File: config.mk
export PLATFORM = ihp-sg13g2
export DESIGN_NAME = bus_select_encoder_flat
export DESIGN_NICKNAME = d
export VERILOG_FILES = /design/src/rtl/bus_select_encoder_if.sv /design/src/rtl/bus_select_encoder.sv /design/src/flat_wrapper.sv
export SDC_FILE = /design/constraint.sdc
export NUM_CORES = 1
export LEC_CHECK = 0
export ABC_AREA = 1
export BUFFER_PORTS_ARGS = -buffer_cell sg13g2_buf_2
export CAP_MARGIN = 15
export CORE_ASPECT_RATIO = 0.75
export CORE_MARGIN = 30
export CORE_UTILIZATION = 24
export DETAILED_ROUTE_END_ITERATION = 6
export SLEW_MARGIN = 20
export SYNTH_ARGS = -nofsm -noshare
export SYNTH_HDL_FRONTEND = slang
export SYNTH_SLANG_ARGS = --single-unit
File: constraint.sdc
create_clock -name clock -period 1.95 [get_ports clock]
set_input_delay 0.39 -clock clock [delete_from_list [all_inputs] [get_ports clock]]
set_output_delay 0.39 -clock clock [all_outputs]
set_load 0.03 [all_outputs]
File: src/rtl/bus_select_encoder_if.sv
// rtl/bus_select_encoder_if.sv - bus-source strobe / select-code interface
//
// Purpose: carries the source strobes and hold from the control unit to the
// select encoder, and the registered select code and debug flags back out.
//
// Signals:
//   src_out    strobe per source, bit i = source i wants the bus
//   hold       freeze the encoder's registered state for this cycle
//   sel        registered select code of the granted source
//   sel_valid  registered, at least one strobe was seen
//   multi_err  registered, more than one strobe was seen
//   err_count  saturating count of multi-hot cycles
//
// Modports: master = control-unit side, slave = encoder side.
interface bus_select_encoder_if #(
   parameter int NUM_SRC = 24,
   parameter int SEL_W   = 5,
   parameter int ERR_W   = 8
);
   logic [NUM_SRC-1:0] src_out;
   logic               hold;
   logic [SEL_W-1:0]   sel;
   logic               sel_valid;
   logic               multi_err;
   logic [ERR_W-1:0]   err_count;

   modport master (
      output src_out,
      output hold,
      input  sel,
      input  sel_valid,
      input  multi_err,
      input  err_count
   );

   modport slave (
      input  src_out,
      input  hold,
      output sel,
      output sel_valid,
      output multi_err,
      output err_count
   );
endinterface

File: src/rtl/bus_select_encoder.sv
// rtl/bus_select_encoder.sv - registered bus-source select encoder with arbitration
//
// Purpose: turns the per-source "drive bus" strobes into a registered mux
// select code. Multi-hot requests are resolved by fixed priority (lowest
// index) or round-robin, flagged on multi_err and counted in err_count.
//
// Ports:
//   clock  system clock, all state updates on the rising edge
//   clear  synchronous active-high reset, beats hold and src_out
//   bus    bus_select_encoder_if.slave: src_out/hold in,
//          sel/sel_valid/multi_err/err_count out (all registered)
module bus_select_encoder #(
   parameter int NUM_SRC = 24,
   parameter int SEL_W   = 5,
   parameter int RR_MODE = 0,
   parameter int ERR_W   = 8
) (
   input logic                 clock,
   input logic                 clear,
   bus_select_encoder_if.slave bus
);

   logic [NUM_SRC-1:0] req;
   logic [NUM_SRC-1:0] upper_req;
   logic [SEL_W-1:0]   rr_ptr;
   logic               any_req;
   logic               multi_req;
   logic [SEL_W-1:0]   grant_low;
   logic [SEL_W-1:0]   grant_up;
   logic [SEL_W-1:0]   grant;
   logic [SEL_W-1:0]   next_ptr;

   function automatic logic [SEL_W-1:0] lowest_set(input logic [NUM_SRC-1:0] v);
      logic [SEL_W-1:0] r;
      r = '0;
      for (int i = NUM_SRC - 1; i >= 0; i--) begin
         if (v[i]) r = SEL_W'(i);
      end
      return r;
   endfunction

   assign req     = bus.src_out;
   assign any_req = |req;
   // clearing the lowest set bit leaves something only if two or more were set
   assign multi_req = |(req & (req - NUM_SRC'(1)));

   // Round-robin: requests at or above the pointer take precedence; if there
   // are none the scan has wrapped, so the lowest request overall wins.
   always_comb begin
      upper_req = '0;
      for (int i = 0; i < NUM_SRC; i++) begin
         upper_req[i] = req[i] && (SEL_W'(i) >= rr_ptr);
      end
   end

   assign grant_low = lowest_set(req);
   assign grant_up  = lowest_set(upper_req);
   assign grant     = ((RR_MODE != 0) && (|upper_req)) ? grant_up : grant_low;

   // pointer wraps at NUM_SRC, not at the code width
   assign next_ptr = (grant == SEL_W'(NUM_SRC - 1)) ? '0 : grant + SEL_W'(1);

   always_ff @(posedge clock) begin
      if (clear) begin
         bus.sel       <= '0;
         bus.sel_valid <= 1'b0;
         bus.multi_err <= 1'b0;
         bus.err_count <= '0;
         rr_ptr        <= '0;
      end else if (!bus.hold) begin
         bus.sel_valid <= any_req;
         bus.multi_err <= multi_req;
         if (any_req) begin
            bus.sel <= grant;
            if (RR_MODE != 0) rr_ptr <= next_ptr;
         end
         if (multi_req && !(&bus.err_count)) begin
            bus.err_count <= bus.err_count + ERR_W'(1);
         end
      end
   end

endmodule

File: src/flat_wrapper.sv
// flat-port wrapper written by rule: the top's interface ports become plain ports
module bus_select_encoder_flat 
#(
   parameter int NUM_SRC = 24,
   parameter int SEL_W   = 5,
   parameter int RR_MODE = 0,
   parameter int ERR_W   = 8
)
  (clock, clear, bus_src_out, bus_hold, bus_sel, bus_sel_valid, bus_multi_err, bus_err_count);
  bus_select_encoder_if #(.NUM_SRC(NUM_SRC), .SEL_W(SEL_W), .ERR_W(ERR_W)) bus_i ();
  input logic clock;
  input logic clear;
  input wire logic [$bits(bus_i.src_out)-1:0] bus_src_out;
  input wire logic [$bits(bus_i.hold)-1:0] bus_hold;
  output wire logic [$bits(bus_i.sel)-1:0] bus_sel;
  output wire logic [$bits(bus_i.sel_valid)-1:0] bus_sel_valid;
  output wire logic [$bits(bus_i.multi_err)-1:0] bus_multi_err;
  output wire logic [$bits(bus_i.err_count)-1:0] bus_err_count;
  assign bus_i.src_out = bus_src_out;
  assign bus_i.hold = bus_hold;
  assign bus_sel = bus_i.sel;
  assign bus_sel_valid = bus_i.sel_valid;
  assign bus_multi_err = bus_i.multi_err;
  assign bus_err_count = bus_i.err_count;
  bus_select_encoder #(.NUM_SRC(NUM_SRC), .SEL_W(SEL_W), .RR_MODE(RR_MODE), .ERR_W(ERR_W)) u_core (.clock(clock), .clear(clear), .bus(bus_i));
endmodule
Word-level counts from Yosys, hierarchy flattened
Index checks and enable logic that the tools add are counted.
{"block": "totals", "regBits": 15, "output_inout_bits": 15, "wordCells": 39}
{"block": "classes", "n_addsub": 2, "n_mux": 24, "bitwise": 2, "n_reduce_logical": 7}
{"cell": "$mux 5", "count": 24}
{"cell": "$reduce_or 24->1", "count": 2}
{"cell": "$and 24x24->24", "count": 1}
{"cell": "$sub 24x1->24 const B", "count": 1}
{"cell": "$add 8x1->8 const B", "count": 1}
{"cell": "$reduce_and 8->1", "count": 1}
{"cell": "$reduce_and 2->1", "count": 2}
{"cell": "$logic_and 1x1->1", "count": 1}
{"cell": "$logic_not 1->1", "count": 1}
{"cell": "$not 1->1", "count": 1}

Logic depth before layout (Yosys ltp)
Gate-level depths: netlist of the first run.
{"block": "depth", "depth_word": 24, "ltp_mapped": 25, "ltp_nobuf": 25}

Least setup slack after synthesis of the first run
Ideal clock, no wire load.
{"block": "synth_path", "kind": "input to register", "startpoint": "input port bus_src_out[1]", "endpoint": "register, netlist name u_core.bus.err_count[2]", "setup_time_ps": 126, "arrival_ps": 1458, "slack_ps": 365, "cell_stages": 17, "n_path_buf": 0, "path_cell_list": "nor2_2 > nor2b_2 > inv_2 > nor2_2 > inv_2 > nor2_2 > a21oi_1 > nor2_1 > nand3_1 > nor4_2 > nand2_1 > nand2_2 > nor2_2 > nand2_2 > nor2b_2 > nor2_2 > nor3_1"}
{"block": "synth_via", "elab_chain_len": 5}
{"element": "from (decl)", "line_no": "flat_wrapper.sv:13", "source": "input wire logic [$bits(bus_i.src_out)-1:0] bus_src_out;"}
{"element": "$sub 24x1->24", "line_no": "bus_select_encoder.sv:45", "source": "assign multi_req = |(req & (req - NUM_SRC'(1)));"}
{"element": "$and 24x24->24 *", "line_no": "bus_select_encoder.sv:45"}
{"element": "$reduce_or 24->1 *", "line_no": "bus_select_encoder.sv:45"}
{"element": "$logic_and 1x1->1 *", "line_no": "bus_select_encoder.sv:77", "source": "if (multi_req && !(&bus.err_count)) begin"}
{"element": "$reduce_and 2->1 (no line) *"}
Mark *: on every way between the ends. The rest lies on a longest branch, timed or not.
A chain may end at the register's enable or synchronous reset.

Worst setup path in the final report of the first run
{"block": "layout_path", "startpoint": "input port bus_src_out[1]", "endpoint": "register, netlist name u_core.bus.err_count[1]"}
{"block": "layout_via", "elab_chain_len": 5}
{"element": "$sub 24x1->24", "line_no": "bus_select_encoder.sv:45"}
{"element": "$and 24x24->24 *", "line_no": "bus_select_encoder.sv:45"}
{"element": "$reduce_or 24->1 *", "line_no": "bus_select_encoder.sv:45"}
{"element": "$logic_and 1x1->1 *", "line_no": "bus_select_encoder.sv:77"}
{"element": "$reduce_and 2->1 (no line) *"}
Marks and branches as above.

==> results of run 1 <==
## kinds of logic after synthesis
kind of cell | synth area share (%)
AOI/OAI and AO/OA | 14.5
DFF | 33.7
other | 0.333
buffers and inverters | 10.7
xor gates and xnor gates | 0.666
and+or+nand+nor | 40.1
## worst max path at each step
stage	end	depth (start not counted)	from	slack, ns
CTS	u_core.bus.err_count[4]	15	bus_src_out[1]	0.26
global route	u_core.bus.err_count[4]	16	bus_src_out[7]	0.08
detailed placement	u_core.bus.err_count[2]	16	bus_src_out[1]	0.08
floorplan	u_core.bus.err_count[2]	17	bus_src_out[1]	0.37
global placement	u_core.bus.err_count[4]	16	bus_src_out[7]	0.13
finish	u_core.bus.err_count[1]	15	bus_src_out[1]	0.27
## metrics by stage
stage | hold WS, ns | util, % | instance area (sq um) | setup slack [ns]
final | 0.304 | 31.4 | 2730 | 0.271
after global placement | 0.290 | 30.5 | 2650 | 0.125
after CTS | 0.311 | 31.4 | 2730 | 0.261
after global routing | 0.319 | 31.4 | 2730 | 0.0849
after detailed placement | 0.299 | 30.5 | 2650 | 0.0808
after floorplan | 0.363 | - | 2280 | 0.365
## cell type report
type | count | area, sq um
Timing Repair Buffer | 42 | 379
Tie cell | 15 | 109
Inverter | 40 | 225
Sequential cell | 15 | 735
Clock buffer | 5 | 72.6
Multi-Input combinational cell | 136 | 1200
Fill cell | 636 | 5960
Clock inverter | 1 | 5.44
## cells in the final DEF, fill, tap and decap left out
cell      Yosys  routed
nor2_1       18      18
nand2_2       4       4
nor2_2        9       9
xnor2_1       1       1
buf_4         0       5
nor3_2        2       2
a221oi_1      1       1
nand3_1       8       8
inv_1        36      37
nand2_1      47      47
buf_1         1       1
nor3_1        3       3
nor2b_2       2       2
dfrbpq_1     15      15
a21oi_1      17      17
tiehi         1      15
nand2b_1      1       1
nand4_1       1       1
nor4_2        1       1
o21ai_1      12      12
a21o_1        3       3
inv_2         4       4
nor4_1        1       1
nand2b_2      1       1
nor2b_1       4       4
buf_2         0      41
## worst max-delay path, stage by stage
cell and delay [ns]:
buf_2 0.07, nor2_2 0.08, nor2b_2 0.13, a21oi_1 0.07, nor4_1 0.16, nand3_1 0.14
nor3_2 0.10, nand3_1 0.10, nor4_2 0.10, nand2_1 0.09, nand2_2 0.06, nor2_2 0.07
nand2_2 0.05, nor2b_2 0.04, nor3_2 0.08
## registers in the layout, summed over array words and instances (netlist names)
| name | cells |
|---|---|
| u_core.bus.multi_err | 1 |
| u_core.bus.sel_valid | 1 |
| u_core.bus.sel | 5 |
| u_core.bus.err_count | 8 |
## layer usage
| layer | vias to the layer above | global-route usage [%] | part of all wire (%) |
|---|---|---|---|
| Metal1 | 717 | - | - |
| Metal2 | 527 | 7.33 | 55 |
| Metal3 | 7 | 4.80 | 45 |
| Metal4 | 0 | 0 | 0.37 |
| Metal5 | - | 0 | 0 |
## where the power goes
group	total [mW]	switching, mW	internal [mW]
clock network	0.167	0.0715	0.0953
registers	0.431	0.00431	0.427
logic	0.104	0.0634	0.0410
total	0.703	0.139	0.563
==> results.json, run 1 <==
{
  "outcome": "completed",
  "route.vias.total": 1251,
  "reg2reg_slack_ns": 0.78,
  "ant_nets": 0,
  "worstHoldEndpoint": "u_core.bus.err_count[4]",
  "die_w_microns": 170,
  "drc": 0,
  "p_per_area_mw_per_mm2": 257,
  "antenna_found_initial": 0,
  "min_delay_path_depth": 2,
  "tightest_slew_ns": 0.153,
  "rows": 21,
  "required_ns": 2.00,
  "synthMostInstantiatedCell": "nand2_1",
  "finalSetupViolCount": 0,
  "wire_per_inst_microns": 20.3,
  "p_leak_nw": 372,
  "crit_path_max_fanout": 4,
  "port_buffers": 41,
  "fin_tns_setup_ns": 0,
  "dpl.cell_count": 248,
  "wl_metal3_microns": 2320,
  "synth_cell_type_count": 24,
  "synth_largest_area_cell": "dfrbpq_1",
  "grt_max_degree": 8,
  "r2r_end": "u_core.bus.err_count[1]",
  "ctsHoldBuffers": 0,
  "syn_area_per_cell_sq_um": 11.3,
  "synth-main-ff-cell": "dfrbpq_1",
  "cts_sinks": 15,
  "reg2reg_depth": 10,
  "ios": 42,
  "final_net_count": 282,
  "drv_fanout": 0,
  "vias_per_cell": 4.93,
  "finalPower_mw": 0.703,
  "cts_setup_buffers": 0,
  "r2r-start": "u_core.bus.err_count[1]",
  "maxCapViolations": 0,
  "synth_area_sq_mm": 0.00218,
  "cts_max_path_buffers": 2,
  "globalRouteOverflowTotal": 0,
  "rsz0062_at_grt": "false",
  "yosys-top-cells-area": "dfrbpq_1, nand2_1, inv_1, a21oi_1, nor2_1",
  "drv_slew": 0,
  "first_pass_iters": 4,
  "worstSetupEndpointType": "register",
  "critPathLaunchType": "input port",
  "clkLatencyLatePin_ns": 0.18,
  "area_growth_pct": 25.3,
  "start_util_pct": 25.1,
  "holdCritPathClass": "register to register",
  "layoutNonFillerInstCount": 254,
  "metal4_length_microns": 19,
  "clockRootBuffer": "buf_4",
  "gp_congestion": 0.488,
  "maxSlewHeadroom_pct": 93.9,
  "wirelength_microns": 5160,
  "grt_pass1_vias": 1298,
  "htree_levels": 2,
  "period_minus_slack_ns": 1.68,
  "cts_resized": 0,
  "clock_skew_ns": 0.00217,
  "clk_pin_slew_ns": 0.04,
  "antenna_cells": 0,
  "coreArea_sq_mm": 0.00869,
  "irDropWorstVdd_mv": 2.16,
  "hold_start": "u_core.bus.err_count[4]",
  "die_y_microns": 143,
  "worstSetupPathType": "input port to register",
  "cts_buffers": 5,
  "track_usage_pct": 2.96,
  "synthTopCellsByCount": "nand2_1, inv_1, nor2_1",
  "synth_top_area_share_pct": 33.7,
  "die-area_sq_mm": 0.0242,
  "cts_tree": "built",
  "grt_pass1_wl_microns": 8070,
  "critPathArrivalTime_ns": 1.73,
  "period_share_pct": 86.1,
  "wl_metal2_microns": 2820,
  "fmax_mhz": 596,
  "finalHoldViolations": 0,
  "drtIter0Drc": 43,
  "drive_gt1_share_pct": 27.2,
  "syn_inst": 193,
  "yosysSeqAreaShare_pct": 33.7,
  "synth_warnings": 1,
  "tap_cells": 0,
  "dp_hpwl_microns": 4590,
  "ys_ff_latch": 15
}
(Power assumes the default switching activity.)
==> run 2, diff against run 1 <==
--- a/config.mk
+++ b/config.mk
@@ -8,10 +8,12 @@
 export ABC_AREA = 1
 export BUFFER_PORTS_ARGS = -buffer_cell sg13g2_buf_2
 export CAP_MARGIN = 15
-export CORE_ASPECT_RATIO = 0.75
 export CORE_MARGIN = 30
-export CORE_UTILIZATION = 24
+export CORE_UTILIZATION = 53
 export DETAILED_ROUTE_END_ITERATION = 6
+export GPL_TIMING_DRIVEN = 0
+export HOLD_SLACK_MARGIN = 0.12
+export PLACE_DENSITY = 0.82
 export SLEW_MARGIN = 20
 export SYNTH_ARGS = -nofsm -noshare
 export SYNTH_HDL_FRONTEND = slang
==> run 2 against run 1 <==
Against the previous run: first-iteration DRC count is the same; critical path type unchanged; critical path depth stayed put; utilization rose by 39 points; critical endpoint is now u_core.bus.err_count[4]; clock power is 28% lower; non-clock buffer count increased by 1; largest cell class unchanged; largest power group unchanged; highest routed layer unchanged; clock skew up 0.0045 ns; register-to-register slack improved by 0.04 ns; via count is 1.4% lower.
==> results.json, run 2 (synthesis results as in run 1) <==
{
  "port_buffers": 41,
  "route.vias.total": 1234,
  "wl_metal2_microns": 2600,
  "first_pass_iters": 4,
  "reg2reg_depth": 10,
  "metal4_length_microns": 31,
  "p_leak_nw": 75.4,
  "tap_cells": 0,
  "grt_max_degree": 9,
  "cts_resized": 0,
  "outcome": "completed",
  "clk_pin_slew_ns": 0.05,
  "crit_end": "u_core.bus.err_count[4]",
  "final_net_count": 283,
  "cpPeakStageDelay_ns": 0.17,
  "period_minus_slack_ns": 1.74,
  "finalSetupViolCount": 0,
  "holdCritPathClass": "register to register",
  "timing.hold.ws_ns": 0.311,
  "worstSetupEndpointType": "register",
  "period_share_pct": 89.3,
  "r2r_end": "u_core.bus.err_count[4]",
  "ctsHoldBuffers": 0,
  "ant_nets": 0,
  "globalRouteOverflowTotal": 0,
  "clkLatencyLatePin_ns": 0.18,
  "die-area_sq_mm": 0.0154,
  "grt_pass1_vias": 1344,
  "critPathLaunchType": "input port",
  "worstSetupPathType": "input port to register",
  "required_ns": 2.00,
  "gp_congestion": 0.504,
  "antenna_found_initial": 0,
  "fmax_mhz": 574,
  "r2r-start": "u_core.bus.err_count[1]",
  "wirelength_microns": 4800,
  "reg_top3": "u_core.bus.err_count (8), u_core.bus.sel (5)",
  "final_common_cell": "nand2_1",
  "coreArea_sq_mm": 0.00386,
  "drtIter0Drc": 43,
  "die_w_microns": 124,
  "die_y_microns": 124,
  "tightest_slew_ns": 0.188,
  "reg2reg_slack_ns": 0.82,
  "largest_reg_flops": 8,
  "wire_per_inst_microns": 18.8,
  "htree_levels": 2,
  "cts_max_path_buffers": 2,
  "nFillCells": 236,
  "drv_fanout": 0,
  "antenna_cells": 0,
  "critPathArrivalTime_ns": 1.79,
  "finalPower_mw": 0.655,
  "track_usage_pct": 4.49,
  "startpoint": "bus_src_out[1]",
  "cts_buffers": 5,
  "critPathSlowestCell": "nor4_1",
  "drv_slew": 0,
  "p_per_area_mw_per_mm2": 242,
  "fin_tns_setup_ns": 0,
  "vias_per_cell": 4.84,
  "ios": 42,
  "cts_tree": "built",
  "maxCapViolations": 0,
  "drive_gt1_share_pct": 27.1,
  "clock_skew_ns": 0.00667,
  "drc": 0,
  "area_growth_pct": 24.4,
  "finalHoldViolations": 0,
  "crit_chain": "buf_2 > nor2_2 > nor2b_2 > a21oi_1 > nor4_1 > nand3_1 > nor3_2 > nand3_1 > nor4_2 > nand2_1 > nand2_2 > nor2_2 > nand2b_2 > nand2_1 > a21oi_1",
  "cts_setup_buffers": 0,
  "crit_path_max_fanout": 4,
  "rows": 16,
  "clockRootBuffer": "buf_2",
  "dp_hpwl_microns": 4200,
  "maxSlewHeadroom_pct": 92.5,
  "wl_metal3_microns": 2170,
  "rsz0062_at_grt": "false",
  "max_flop_register": "u_core.bus.err_count",
  "mostFrequentLayoutCells": "nand2_1, buf_2, inv_1, nor2_1, a21oi_1",
  "start_util_pct": 56.4,
  "cts_sinks": 15,
  "grt_pass1_wl_microns": 7830,
  "irDropWorstVdd_mv": 1.19
}
## run 2: cell count changes in the layout (fill, tap and decap cells not counted)
cell   previous run  this run
buf_1             1         2
buf_2            41        46
buf_4             5         0
## run 2: per-layer routing
| layer | global-route usage (%) | part of all wire, % | up-vias |
|---|---|---|---|
| Metal4 | 0 | 0.65 | 0 |
| Metal1 | - | - | 717 |
| Metal2 | 11.0 | 54 | 507 |
| Metal5 | 0 | 0 | - |
| Metal3 | 7.33 | 45 | 10 |
## run 2: worst min path at each step
stage | from | to | slack (ns) | cells past startpoint
final | u_core.bus.sel[0] | u_core.bus.sel[0] | 0.31 | 2
after global routing | u_core.bus.multi_err | u_core.bus.multi_err | 0.33 | 2
after CTS | u_core.bus.multi_err | u_core.bus.multi_err | 0.31 | 2
after detailed placement | u_core.bus.multi_err | u_core.bus.multi_err | 0.30 | 2
after global placement | u_core.bus.sel_valid | u_core.bus.sel_valid | 0.29 | 2
after floorplan | u_core.bus.sel_valid | u_core.bus.sel_valid | 0.36 | 2
## run 2: worst max-delay path, delay by kind of cell
family,cells,cell delay [ns]
compound gates,2,0.18
buf+inv,1,0.07
simple gates,12,1.15
## run 2: cell type report
cell class              count  area, sq um  area share, %
multi-input cells         136         1200           44.4
tie cells                  15          109           4.02
flip-flops and latches     15          735           27.1
clock buffers               5         45.4           1.67
inverters                  40          225           8.30
plain buffers               1         7.26          0.268
repair buffers             42          379           14.0
clock inverters             1         5.44          0.201
## run 2: stage by stage
step / area [sq um] / setup WS [ns] / utilization (%) / instances
after CTS: 2710 / 0.199 / 70.2 / 255
after global placement: 2650 / 0.100 / 68.7 / 248
final: 2710 / 0.208 / 70.2 / 255
after global routing: 2710 / 0.0490 / 70.2 / 255
after detailed placement: 2660 / 0.0165 / 68.9 / 249
after floorplan: 2280 / 0.365 / - / 207
## run 2: power by group
| group | total (mW) | internal (mW) | switching, mW |
|---|---|---|---|
| registers | 0.429 | 0.426 | 0.00395 |
| clock network | 0.121 | 0.0522 | 0.0688 |
| logic | 0.105 | 0.0413 | 0.0633 |
==> run 3, diff against run 2 <==
--- a/config.mk
+++ b/config.mk
@@ -8,12 +8,12 @@
 export ABC_AREA = 1
 export BUFFER_PORTS_ARGS = -buffer_cell sg13g2_buf_2
 export CAP_MARGIN = 15
+export CORE_ASPECT_RATIO = 0.75
 export CORE_MARGIN = 30
-export CORE_UTILIZATION = 53
+export CORE_UTILIZATION = 35
 export DETAILED_ROUTE_END_ITERATION = 6
 export GPL_TIMING_DRIVEN = 0
 export HOLD_SLACK_MARGIN = 0.12
-export PLACE_DENSITY = 0.82
 export SLEW_MARGIN = 20
 export SYNTH_ARGS = -nofsm -noshare
 export SYNTH_HDL_FRONTEND = slang
==> run 3 against run 2 <==
Against the previous run: utilization down 26 points; worst setup slack better by 0.058 ns; largest cell class unchanged; worst hold slack lost 0.0088 ns; combinational power about the same; flip-flop and latch count unchanged; sequential share of layout area shrank 0.27 points; non-clock buffer count is the same; global-route usage decreased by 0.75 points; critical path depth grew 1; first-iteration DRC count increased by 16%.
==> results.json, run 3 (synthesis results as in run 1) <==
{
  "cts_max_path_buffers": 2,
  "clkLatencyLatePin_ns": 0.19,
  "crit_path_max_fanout": 5,
  "p_comb_share_pct": 14.9,
  "clock_skew_ns": 0.00527,
  "r2r-start": "u_core.bus.err_count[1]",
  "final_net_count": 283,
  "finalSetupViolCount": 0,
  "power.share.clock_pct": 24.4,
  "port_buffers": 41,
  "drive_gt1_share_pct": 27.1,
  "nFillCells": 419,
  "p_leak_nw": 219,
  "largest_reg_flops": 8,
  "holdCritPathClass": "register to register",
  "coreArea_sq_mm": 0.00617,
  "cts_setup_buffers": 0,
  "antenna_cells": 0,
  "antenna_found_initial": 0,
  "die_w_microns": 151,
  "area_growth_pct": 25.6,
  "fin_ws_ns": 0.266,
  "ios": 42,
  "use_metal3_pct": 6.41,
  "wire_per_inst_microns": 19.3,
  "fin_tns_setup_ns": 0,
  "placed_area_sq_mm": 0.00266,
  "startpoint": "bus_src_out[7]",
  "finalPower_mw": 0.709,
  "start_util_pct": 35.3,
  "route.vias.total": 1218,
  "rows": 18,
  "outcome": "completed",
  "die-area_sq_mm": 0.0194,
  "vias_per_cell": 4.78,
  "cts_buffers": 5,
  "design_area_sq_mm": 0.00274,
  "r2r_end": "u_core.bus.err_count[1]",
  "wl_metal3_microns": 2380,
  "period_share_pct": 86.4,
  "cts_tree": "built",
  "irDropWorstVdd_mv": 1.73,
  "clk_pin_slew_ns": 0.04,
  "final_common_cell": "nand2_1",
  "htree_levels": 2,
  "p_per_area_mw_per_mm2": 259,
  "busiest_layer": "Metal2",
  "reg2reg_slack_ns": 0.78,
  "rsz0062_at_grt": "false",
  "cts_sinks": 15,
  "grt_pass1_wl_microns": 7940,
  "grt_pass1_vias": 1375,
  "intPower_mw": 0.564,
  "wirelength_microns": 4930,
  "crit_end": "u_core.bus.err_count[1]",
  "tap_cells": 0,
  "p_sw_share_pct": 20.5,
  "worstSetupPathType": "input port to register",
  "grt_use_metal2_pct": 8.81,
  "gp_congestion": 0.506,
  "tightest_slew_ns": 0.208,
  "reg2reg_depth": 10,
  "post-place-ws_ns": 0.116,
  "p_sw_mw": 0.145,
  "worstSetupEndpointType": "register",
  "critPathLaunchType": "input port",
  "first_pass_iters": 4,
  "period_minus_slack_ns": 1.68,
  "ctsHoldBuffers": 0,
  "cts_resized": 0,
  "mostFrequentLayoutCells": "nand2_1, buf_2, inv_1, nor2_1, a21oi_1",
  "fmax_mhz": 594,
  "required_ns": 2.00,
  "reg_top3": "u_core.bus.err_count (8), u_core.bus.sel (5)",
  "drc": 0,
  "drv_slew": 0,
  "metal4_length_microns": 0,
  "finalHoldViolations": 0,
  "max_flop_register": "u_core.bus.err_count",
  "globalRouteOverflowTotal": 0,
  "clockRootBuffer": "buf_4",
  "p_seq_share_pct": 60.8,
  "maxCapViolations": 0,
  "grt_max_degree": 9,
  "timing.hold.ws_ns": 0.302,
  "drtIter0Drc": 50,
  "maxSlewHeadroom_pct": 91.7,
  "critPathArrivalTime_ns": 1.74,
  "multi_input_area_sq_mm": 0.00120,
  "drv_fanout": 0,
  "track_usage_pct": 3.74,
  "ant_nets": 0,
  "dp_hpwl_microns": 4270,
  "wl_metal2_microns": 2550,
  "use_metal4_pct": 0,
  "die_y_microns": 128,
  "register_area_sq_um": 735
}
-- run 3: cell type report --
cell class              count  share of cell area [%]
plain buffers               1                   0.265
clock buffers               5                    2.65
clock inverters             1                   0.199
inverters                  40                    8.22
multi-input cells         136                    44.0
flip-flops and latches     15                    26.8
tie cells                  15                    3.98
repair buffers             42                    13.9
-- run 3: worst min-delay path by stage --
stage	cells after the start	end	startpoint	slack, ns
2_1_floorplan	2	u_core.bus.sel_valid	u_core.bus.sel_valid	0.36
3_3_place_gp	2	u_core.bus.sel[3]	u_core.bus.sel[3]	0.29
3_5_place_dp	2	u_core.bus.sel[3]	u_core.bus.sel[3]	0.29
4_1_cts	2	u_core.bus.sel_valid	u_core.bus.sel_valid	0.30
5_1_grt	2	u_core.bus.sel_valid	u_core.bus.sel_valid	0.32
6_report	2	u_core.bus.sel_valid	u_core.bus.sel_valid	0.30
-- run 3: layer usage --
layer / part of all wire, % / vias up
Metal5: 0 / -
Metal4: 0 / 0
Metal3: 48 / 0
Metal2: 52 / 503
Metal1: - / 715
-- run 3: critical path: stages --
cell	delay, ns
buf_2	0.07
nor2_1	0.12
nand2_1	0.11
nor2_2	0.10
inv_2	0.07
nor2_2	0.10
nor2_1	0.07
nor3_2	0.10
nand3_1	0.10
nor4_2	0.10
nand2_1	0.09
nand2_2	0.07
nor2_2	0.07
nand2_2	0.05
nor2b_2	0.04
nor3_2	0.09
-- run 3: power by group through the flow --
stage | combinational [mW] | sequential (mW) | clock, mW
after global routing | 0.119 | 0.432 | 0.192
after detailed placement | 0.105 | 0.436 | 0
after CTS | 0.106 | 0.431 | 0.177
after floorplan | 0.0530 | 0.444 | 0
after global placement | 0.104 | 0.435 | 0
final | 0.105 | 0.431 | 0.173
-- run 3: stage by stage --
step                cells  utilization [%]
floorplan             207                -
global placement      248             43.0
detailed placement    249             43.1
CTS                   255             44.4
global route          255             44.4
finish                255             44.4
